**src/rtl/hazard_stall_ctrl.sv**
```systemverilog
// Pipeline sequencing controller: load-use stalls, branch flush, data-memory freeze,
// plus a saturating stall-cycle counter for performance debug.
module hazard_stall_ctrl #(
    parameter int REG_AW       = 4,
    parameter int LOAD_STALL   = 1,
    parameter int FLUSH_CYCLES = 1
) (
    input  logic              clock,
    input  logic              reset,
    input  logic [REG_AW-1:0] id_rs,
    input  logic [REG_AW-1:0] id_rt,
    input  logic              id_uses_rt,
    input  logic              ex_mem_read,
    input  logic [REG_AW-1:0] ex_rd,
    input  logic              branch_taken,
    input  logic              mem_busy,
    output logic              pc_hold,
    output logic              if_id_write,
    output logic              if_flush,
    output logic              id_ex_hold,
    output logic              id_ex_bubble,
    output logic              ex_mem_hold,
    output logic [1:0]        ctrl_state,
    output logic [15:0]       stall_cnt
);

    typedef enum logic [1:0] {
        RUN      = 2'd0,
        LD_STALL = 2'd1,
        FLUSH    = 2'd2,
        MEM_WAIT = 2'd3
    } state_t;

    localparam logic [2:0] LS_REM = 3'(LOAD_STALL - 1);
    localparam logic [2:0] FL_REM = 3'(FLUSH_CYCLES);

    state_t     state, nxt_state, ret, nxt_ret, eff;
    logic [2:0] rem, nxt_rem;
    logic       hazard;

    assign hazard = ex_mem_read && (ex_rd != '0) &&
                    ((ex_rd == id_rs) || (id_uses_rt && (ex_rd == id_rt)));

    // After a freeze, the cycle acts as the state we were frozen in
    assign eff = (state == MEM_WAIT) ? ret : state;

    assign ctrl_state = state;

    // State, remaining count, return state
    always_ff @(posedge clock) begin
        if (reset) begin
            state <= RUN;
            rem   <= 3'd0;
            ret   <= RUN;
        end else begin
            state <= nxt_state;
            rem   <= nxt_rem;
            ret   <= nxt_ret;
        end
    end

    // Next-state and same-cycle pipeline controls
    always_comb begin
        pc_hold      = 1'b0;
        if_id_write  = 1'b0;
        if_flush     = 1'b0;
        id_ex_hold   = 1'b0;
        id_ex_bubble = 1'b0;
        ex_mem_hold  = 1'b0;
        nxt_state    = state;
        nxt_rem      = rem;
        nxt_ret      = ret;
        if (reset) begin
            pc_hold      = 1'b1;
            if_flush     = 1'b1;
            id_ex_bubble = 1'b1;
        end else if (mem_busy) begin
            pc_hold     = 1'b1;
            if_id_write = 1'b1;
            id_ex_hold  = 1'b1;
            ex_mem_hold = 1'b1;
            if (state != MEM_WAIT) begin
                nxt_ret   = state;
                nxt_state = MEM_WAIT;
            end
        end else begin
            nxt_state = eff;
            if (branch_taken) begin
                // Branch wins in every non-frozen state; pending stall is dropped
                if_flush     = 1'b1;
                id_ex_bubble = 1'b1;
                nxt_rem      = FL_REM;
                nxt_state    = (FLUSH_CYCLES == 0) ? RUN : FLUSH;
            end else begin
                case (eff)
                    RUN: begin
                        if (hazard) begin
                            pc_hold      = 1'b1;
                            if_id_write  = 1'b1;
                            id_ex_bubble = 1'b1;
                            nxt_rem      = LS_REM;
                            nxt_state    = (LOAD_STALL == 1) ? RUN : LD_STALL;
                        end
                    end
                    LD_STALL: begin
                        pc_hold      = 1'b1;
                        if_id_write  = 1'b1;
                        id_ex_bubble = 1'b1;
                        nxt_rem      = rem - 3'd1;
                        if (rem == 3'd1) nxt_state = RUN;
                    end
                    FLUSH: begin
                        if_flush     = 1'b1;
                        id_ex_bubble = 1'b1;
                        nxt_rem      = rem - 3'd1;
                        if (rem == 3'd1) nxt_state = RUN;
                    end
                    default: nxt_state = RUN;
                endcase
            end
        end
    end

    // Saturating count of non-reset cycles with the PC held
    always_ff @(posedge clock) begin
        if (reset)
            stall_cnt <= 16'd0;
        else if (pc_hold && (stall_cnt != 16'hFFFF))
            stall_cnt <= stall_cnt + 16'd1;
    end

endmodule

```
**config.mk**
```make
export PLATFORM = asap7
export DESIGN_NAME = hazard_stall_ctrl
export DESIGN_NICKNAME = d
export VERILOG_FILES = /design/src/rtl/hazard_stall_ctrl.sv
export SDC_FILE = /design/constraint.sdc
export NUM_CORES = 1
export LEC_CHECK = 0
export CORE_ASPECT_RATIO = 1.2
export CORE_MARGIN = 2.5
export CORE_UTILIZATION = 56
export CORNER = TC
export DETAILED_ROUTE_END_ITERATION = 10
export DONT_BUFFER_PORTS = 1
export GPL_ROUTABILITY_DRIVEN = 0
export GPL_TIMING_DRIVEN = 0
export HOLD_SLACK_MARGIN = 3.0
export PLACE_DENSITY_LB_ADDON = 0.3
export SKIP_LAST_GASP = 1
export SLEW_MARGIN = 0
export SYNTH_ARGS = -nofsm -noshare
export SYNTH_HDL_FRONTEND = slang
export SYNTH_SLANG_ARGS = --single-unit
export TNS_END_PERCENT = 100
```
**constraint.sdc**
```tcl
# times in ps, capacitances in fF
create_clock -name clock -period 400 [get_ports clock]
set_clock_uncertainty 20 [all_clocks]
set_input_delay 40 -clock clock [delete_from_list [all_inputs] [get_ports clock]]
set_output_delay 40 -clock clock [all_outputs]
set_load 0.5 [all_outputs]
```
==> out/results.tsv, run 1 <==
stage	metric	value	unit
outcome	status	finished, final reports clean	
timing	Hold Violations, Final	0	
die	CORE AREA	37.1	µm²
cts	postcts setup bufs	0	
cts	CTS tree	done	
synthesis	xor/xnor share of the synthesized area	0.0573	
die	Die Wd	10.8	µm
cts	H-tree depth	1	
place	Placed Area	23.8	µm²
final_layout	commonest non-fill, non-tap cell in the layout	INVx1	
synthesis	share of the synthesized area in the top cell type	0.299	
grt	largest net degree at the start of global routing	14	
power	Tot Pwr	0.142	mW
final_layout	Nets	205	
grt	vias in the first global route	1571	
setup_path	crit-path max FO	10	
worst_hold_path	Hold Path Depth	3	
synthesis	Yosys reg bits	23	
place	number of port buffers	0	
die	die height	11.9	µm
timing	RSZ-0062 raised after global routing	no	
timing	setup TNS	0	ps
cts	cts bufs inserted	3	
timing	Worst Tran Pin Value	122	ps
cts	insertion delay to the later sink of the worst-skew pair	50	ps
timing	Slew headroom	0.618	
timing	final worst setup slack	24.6	ps
cts	Hold-fix buffers, CTS	4	
detailed_routing	DRC Markers	0	
place	dpl hpwl	402	µm
final_layout	Area growth syn-to-layout	9.44	%
synthesis	fraction of registers with async set/reset	0	
cts	clk root buf	BUFx2	
setup_path	crit path capture type	output pin	
final_layout	share of layout cells above drive strength 1	0.355	
cts	clk slew on worst S/H paths	42	ps
synthesis	synth top area cells	DFFHQNx1 (30%), XOR2x2 (5.7%), INVx1 (5.3%)	
synthesis	Netlist cell types	33	
timing	final slew viol count	0	
setup_path	Arr. time, crit path	315	ps
synthesis	Mapped Cells	178	
die	Die Area	128	µm²
timing	achievable frequency	2660	MHz
grt	GRT Util Overall	0.0466	
power	pwr/cell area	5800	nW/µm²
setup_path	Worst Path Required	340	ps
detailed_routing	WL/cell	2.11	µm
setup_path	worst r2r path cells	7	
synthesis	synthesized-area fraction occupied by and/or/nand/nor cells	0.268	
flow_run	# Max-Cap Violations	0	
timing	Tcrit/Tclk final	0.938	
synthesis	post-synthesis sequential area ratio	0.299	
detailed_routing	Routed Antenna Nets	0	
setup_path	startpoint class of the critical path	flip-flop	
cts	clk buf depth	2	
synthesis	Adder-Cell Fraction of Synth Area	0	
synthesis	Syn Nets	196	
detailed_routing	Vias/cell	7.18	
power	Leak	20.1	nW
final_layout	most frequent cells in the layout	INVx1 (27), DFFHQNx1 (23), BUFx2 (13)	
detailed_routing	Initial DRC Count	42	
power	Max VDD drop	4.21	mV
synthesis	post-synthesis instance area	22.4	µm²
synthesis	largest family of logic cells by synthesized area	compound AO/OA/AOI/OAI gates	
final_layout	post-route cell area	24.5	µm²
synthesis	Post-synth top flop	DFFHQNx1	
synthesis	Syn. warnings	1	
timing	Setup Viol. Count Final	0	
place	pre-CTS WS	47.4	ps
detailed_routing	DR pass1 iterations	4	
timing	Fin Hold WS	3.96	ps
final_layout	utilization after layout	0.661	
setup_path	crit path kind	reg -> out	
cts	Clock Sinks	23	
die	Row Count	24	
die	Ports	42	
place	placed cell count	226	
cts	post-CTS resize count	0	
final_layout	Layout Cells excl Fill	234	
synthesis	Avg Cell Area, Syn	0.126	µm²
worst_hold_path	hold crit path type	in -> reg	
timing	min Tclk post-route	375	ps
synthesis	leading area contributor after synthesis	DFFHQNx1	
detailed_routing	routed vias	1679	
grt	first-pass GRT wire length	756	µm
detailed_routing	Post-Route WL	493	µm
synthesis	post-synthesis compound-gate area fraction	0.277	
die	Initial Util	0.604	
final_layout	# diodes	0	
grt	grt ovf	0	
==> where the power goes <==
part	switching [mW]	leakage, nW	internal (mW)
clock network	0.0214	0.512	0.0182
logic	0.0159	14.5	0.0140
registers	0.00246	5.08	0.0701
==> state kept, by name (all words and copies together) (netlist names) <==
| name | flops |
|---|---|
| ret | 2 |
| ctrl_state | 2 |
| rem | 3 |
| stall_cnt | 16 |
==> final timing paths <==
| kind | start | to | slack [ps] |
|---|---|---|---|
| hold reg to reg | stall_cnt[15] | stall_cnt[15] | 36 |
| setup / recovery | ctrl_state[0] | if_id_write | 25 |
| setup reg to reg | stall_cnt[0] | stall_cnt[1] | 37 |
| hold / removal | reset | stall_cnt[11] | 4 |
==> per-layer routing <==
layer	share of wire	track usage	vias up	wire length, µm
M3	0.46	0.0904	116	226
M2	0.30	0.0819	883	150
M4	0.13	0.0277	31	65
M6	0	0	0	0
M7	0	0	-	0
M1	-	-	649	-
M5	0.10	0.0290	0	51
==> cells in the mapped netlist, types with 2 or more instances <==
cell and instances:
AND3x1 10, AO22x1 2, OR3x1 10, INVx2 2
AOI221x1 3, OR5x1 2, OR2x2 5, NOR2x1 7
BUFx2 6, INVx1 27, AND2x2 3, AO221x1 3
OA211x2 10, BUFx3 2, AO21x1 5, OR4x1 5
AOI21x1 6, XOR2x2 8, OR5x2 3, BUFx6f 2
OAI21x1 8, DFFHQNx1 23, NAND2x1 5, OA21x2 6
AO31x2 3, OR4x2 5
==> critical path: stages, from the launching register on <==
cell and delay [ps]:
DFFHQNx1 61, BUFx6f 24, INVx2 12, AO21x1 23, NAND3x1 27, AOI221x1 72
AND2x2 45
==> cells by family (layout without fill, tap and decap cells) <==
logic type / Yosys count / in the layout
xor gates and xnor gates: 8 / 8
AOI/OAI and AO/OA: 48 / 48
DFF: 23 / 23
and+or+nand+nor: 60 / 60
buffers and inverters: 39 / 47
==> cell type report <==
| cell class | instances | area, µm² |
|---|---|---|
| multi-input combinational | 116 | 13.5 |
| fill | 193 | 12.6 |
| sequential | 23 | 6.71 |
| tap | 48 | 1.40 |
| inverter | 29 | 1.30 |
| buffer | 10 | 0.904 |
| clock buffer | 4 | 0.423 |
| timing repair buffer | 4 | 0.292 |
(Power assumes the default switching activity.)
==> inputs of run 2 (changes only) <==
- CORE_UTILIZATION: 56 -> 60
- CTS_BUF_LIST: unset -> BUFx8_ASAP7_75t_R
==> run 2 against run 1 <==
Effect of this change: setup slack improved by 8.1 ps; highest routed layer unchanged; critical path depth did not move; wire length fell by 0.81%; first-iteration DRC count rose by 7.1%; register-to-register slack improved by 11 ps; hold slack improved by 11 ps; sequential power rose by 1%; combinational power barely moved.
==> out/results.tsv, run 2 (synthesis results as in run 1) <==
stage	metric	value	unit
grt	vias in the first global route	1569	
cts	clk root buf	BUFx8	
setup_path	crit-path max FO	10	
timing	final slew viol count	0	
final_layout	Area growth syn-to-layout	10.2	%
detailed_routing	DRC Markers	0	
final_layout	most frequent cells in the layout	INVx1 (27), DFFHQNx1 (23)	
timing	Tcrit/Tclk final	0.918	
cts	Clock Sinks	23	
place	number of port buffers	0	
final_layout	share of layout cells above drive strength 1	0.355	
setup_path	crit path kind	reg -> out	
timing	Worst Tran Pin Value	121	ps
die	Die Wd	10.6	µm
grt	first-pass GRT wire length	769	µm
detailed_routing	routed vias	1678	
timing	RSZ-0062 raised after global routing	no	
die	die height	11.7	µm
setup_path	crit path capture type	output pin	
timing	Hold Violations, Final	0	
setup_path	r2r setup slk	48	ps
final_layout	Nets	205	
die	Initial Util	0.627	
grt	GRT Util Overall	0.0473	
flow_run	# Max-Cap Violations	0	
cts	clk buf depth	2	
cts	cts bufs inserted	3	
die	CORE AREA	35.7	µm²
detailed_routing	Routed Antenna Nets	0	
place	dpl hpwl	399	µm
grt	grt ovf	0	
final_layout	Fill cells	184	
timing	achievable frequency	2720	MHz
cts	H-tree depth	1	
cts	post-CTS resize count	0	
final_layout	Largest regs	stall_cnt: 16 flops, rem: 3 flops	
setup_path	Worst Path Required	340	ps
die	Ports	42	
timing	Setup Viol. Count Final	0	
power	Leak	20.4	nW
cts	postcts setup bufs	0	
final_layout	Layout Cells excl Fill	234	
detailed_routing	Post-Route WL	489	µm
detailed_routing	WL/cell	2.09	µm
detailed_routing	DR pass1 iterations	2	
timing	Fin Hold WS	14.8	ps
final_layout	max reg flops	16	
die	Row Count	24	
detailed_routing	Initial DRC Count	45	
worst_hold_path	hold crit path type	in -> reg	
place	placed cell count	226	
cts	insertion delay to the later sink of the worst-skew pair	46	ps
power	Max VDD drop	3.33	mV
power	Tot Pwr	0.152	mW
die	Die Area	124	µm²
setup_path	startpoint class of the critical path	flip-flop	
timing	Slew headroom	0.621	
final_layout	# diodes	0	
cts	CTS tree	done	
final_layout	largest reg by FF count	stall_cnt	
detailed_routing	Vias/cell	7.17	
cts	clk slew on worst S/H paths	17	ps
timing	min Tclk post-route	367	ps
final_layout	commonest non-fill, non-tap cell in the layout	INVx1	
timing	setup TNS	0	ps
outcome	status	finished, final reports clean	
grt	largest net degree at the start of global routing	14	
setup_path	Arr. time, crit path	307	ps
power	pwr/cell area	6160	nW/µm²
[run 2: metrics by stage]
step	cell area, µm²	setup slack (ps)	utilization
after global placement	23.8	52.6	0.667
after global routing	24.7	22.0	0.691
after CTS	24.7	33.1	0.691
final	24.7	32.7	0.691
after floorplan	22.4	66.7	-
after detailed placement	23.8	50.1	0.667
[run 2: final timing paths]
check / from / to / depth (start not counted)
setup / recovery: ctrl_state[0] / if_id_write / 6
hold / removal: reset / stall_cnt[15] / 3
setup reg to reg: stall_cnt[0] / stall_cnt[1] / 7
hold reg to reg: stall_cnt[15] / stall_cnt[15] / 1
[run 2: area by class of cell]
cell class              instances  area, µm²  area share
inverters                      29       1.30      0.0526
plain buffers                  10      0.904      0.0366
repair buffers                  4      0.292      0.0118
multi-input cells             116       13.5       0.547
well taps                      48       1.40      0.0567
clock inverters                 1     0.0583     0.00236
flip-flops and latches         23       6.71       0.272
clock buffers                   3      0.525      0.0213
[run 2: layer usage]
layer  global-route usage  up-vias  routed length (µm)
M7                      0        -                   0
M6                      0        0                   0
M5                 0.0216        0                  34
M4                 0.0293       35                  64
M3                 0.0941      109                 235
M2                 0.0858      885                 155
M1                      -      649                   -
[run 2: critical path: stages (launching register included)]
cell and delay (ps):
DFFHQNx1 54, BUFx6f 24, INVx2 12, AO21x1 24, NAND3x1 28, AOI221x1 71, AND2x2 45
[run 2: power by group]
part / internal, mW / leakage (nW) / switching (mW) / total, mW
Combinational: 0.0140 / 14.5 / 0.0162 / 0.0303
Clock: 0.0263 / 0.767 / 0.0222 / 0.0485
Sequential: 0.0709 / 5.08 / 0.00241 / 0.0733
Total: 0.111 / 20.4 / 0.0408 / 0.152
[run 2: repair_timing]
action                                  in CTS  in global routing
endpoints found under the hold margin        6                  0
endpoints found under the setup margin       0                  0
hold buffers                                 4                  0
==> inputs of run 3 (changes only) <==
- clock period: 400 -> 450 ps (I/O delays scaled with it)
==> run 3 against run 2 <==
Effect of this change: setup slack gained 45 ps; final area shrank 0.89%; register-to-register slack gained 50 ps; global-route usage is essentially flat; clock-buffer cell count is the same; first-iteration DRC count shrank 24%; clock power shrank 12%; final cell count shrank 1.3%; critical path depth is the same; sequential power shrank 11%.
==> out/results.tsv, run 3 (synthesis results as in run 1) <==
stage	metric	value	unit
outcome	status	finished, final reports clean	
flow_run	# Max-Cap Violations	0	
final_layout	most frequent cells in the layout	INVx1 (27), DFFHQNx1 (23), OA211x2 (10), OR3x1 (10), AND3x1 (10)	
timing	RSZ-0062 raised after global routing	no	
timing	setup TNS	0	ps
detailed_routing	DR pass1 iterations	2	
timing	min Tclk post-route	373	ps
final_layout	largest reg by FF count	stall_cnt	
cts	postcts setup bufs	0	
detailed_routing	WL/cell	2.11	µm
power	Sw Ratio	0.267	
power	Max VDD drop	2.96	mV
final_layout	Fill cells	185	
die	die height	11.7	µm
setup_path	Arr. time, crit path	308	ps
cts	insertion delay to the later sink of the worst-skew pair	45	ps
power	Tot Pwr	0.134	mW
setup_path	crit-path max FO	10	
final_layout	share of layout cells above drive strength 1	0.344	
cts	CTS tree	done	
power	Comb power frac	0.196	
detailed_routing	DRC Markers	0	
grt	grt ovf	0	
detailed_routing	Post-Route WL	487	µm
setup_path	Worst Path Required	385	ps
cts	clk root buf	BUFx8	
detailed_routing	Vias/cell	7.16	
die	Die Wd	10.6	µm
grt	vias in the first global route	1555	
setup_path	crit path capture type	output pin	
final_layout	# diodes	0	
detailed_routing	Routed Antenna Nets	0	
final_layout	Nets	202	
final_layout	max reg flops	16	
timing	Worst Tran Pin Value	122	ps
die	CORE AREA	35.7	µm²
grt	GRT Util Overall	0.0471	
detailed_routing	Initial DRC Count	34	
power	Pint	0.0985	mW
power	sequential share of power	0.485	
timing	Slew headroom	0.619	
worst_hold_path	hold crit path type	in -> reg	
cts	clk slew on worst S/H paths	17	ps
cts	Clock Sinks	23	
place	number of port buffers	0	
timing	Setup Viol. Count Final	0	
cts	cts bufs inserted	3	
final_layout	commonest non-fill, non-tap cell in the layout	INVx1	
setup_path	crit path kind	reg -> out	
final_layout	Area growth syn-to-layout	9.18	%
timing	Tcrit/Tclk final	0.828	
place	dpl hpwl	399	µm
grt	first-pass GRT wire length	764	µm
final_layout	Largest regs	stall_cnt: 16 flops, rem: 3 flops	
power	Leak	20.1	nW
power	P_sw	0.0359	mW
power	Clock power frac	0.319	
grt	largest net degree at the start of global routing	14	
die	Ports	42	
timing	final slew viol count	0	
cts	clk buf depth	2	
power	pwr/cell area	5500	nW/µm²
die	Die Area	124	µm²
cts	H-tree depth	1	
setup_path	startpoint class of the critical path	flip-flop	
timing	Hold Violations, Final	0	
timing	achievable frequency	2680	MHz
die	Initial Util	0.627	
die	Row Count	24	
detailed_routing	routed vias	1653	
==> run 3: changes by cell type in the layout (fill, tap and decap cells not counted) <==
cell and change:
BUFx2 -3
==> run 3: metrics by stage <==
| step | setup WS (ps) | utilization | instance area, µm² | cells | hold WS, ps |
|---|---|---|---|---|---|
| 5_1_grt | 67.0 | 0.685 | 24.5 | 231 | 5.64 |
| 2_1_floorplan | 117 | - | 22.4 | 178 | 34.3 |
| 3_5_place_dp | 100 | 0.667 | 23.8 | 226 | 36.0 |
| 6_report | 77.3 | 0.685 | 24.5 | 231 | 4.24 |
| 4_1_cts | 78.1 | 0.685 | 24.5 | 231 | 3.70 |
| 3_3_place_gp | 103 | 0.667 | 23.8 | 226 | 35.7 |
==> run 3: what timing repair did <==
item,in CTS,in global routing
gates resized for setup,0,0
hold buffers,1,0
hold endpoints to repair,1,0
==> run 3: worst paths after layout <==
| path | start | end | slack (ps) | depth (start not counted) |
|---|---|---|---|---|
| setup / recovery | ctrl_state[0] | if_id_write | 77 | 6 |
| hold / removal | reset | stall_cnt[15] | 4 | 2 |
| setup reg to reg | stall_cnt[0] | stall_cnt[1] | 98 | 7 |
| hold reg to reg | stall_cnt[15] | stall_cnt[15] | 36 | 1 |
==> run 3: routing by layer <==
| layer | GRT usage | up-vias | wire, µm |
|---|---|---|---|
| M5 | 0.0216 | 0 | 34 |
| M3 | 0.0929 | 105 | 234 |
| M4 | 0.0296 | 33 | 64 |
| M1 | - | 643 | - |
| M7 | 0 | - | 0 |
| M2 | 0.0858 | 872 | 154 |
| M6 | 0 | 0 | 0 |
==> run 3: final cells by class <==
| cell class | instances | area [µm²] | share of cell area |
|---|---|---|---|
| sequential | 23 | 6.71 | 0.274 |
| timing repair buffer | 1 | 0.0729 | 0.00298 |
| clock buffer | 3 | 0.525 | 0.0215 |
| multi-input combinational | 116 | 13.5 | 0.552 |
| clock inverter | 1 | 0.0583 | 0.00239 |
| inverter | 29 | 1.30 | 0.0531 |
| buffer | 10 | 0.904 | 0.0370 |
| tap | 48 | 1.40 | 0.0572 |
==> run 3: critical path: stages (launching register included) <==
cell      delay [ps]
DFFHQNx1          54
BUFx6f            24
INVx2             13
AO21x1            24
NAND3x1           27
AOI221x1          71
AND2x2            45
==> run 3: power groups by stage <==
stage / Sequential, mW / Combinational (mW) / Clock [mW]
final: 0.0651 / 0.0264 / 0.0429
after global placement: 0.0671 / 0.0257 / 0
after floorplan: 0.0669 / 0.0234 / 0
after detailed placement: 0.0672 / 0.0262 / 0
after CTS: 0.0651 / 0.0265 / 0.0431
after global routing: 0.0652 / 0.0278 / 0.0451
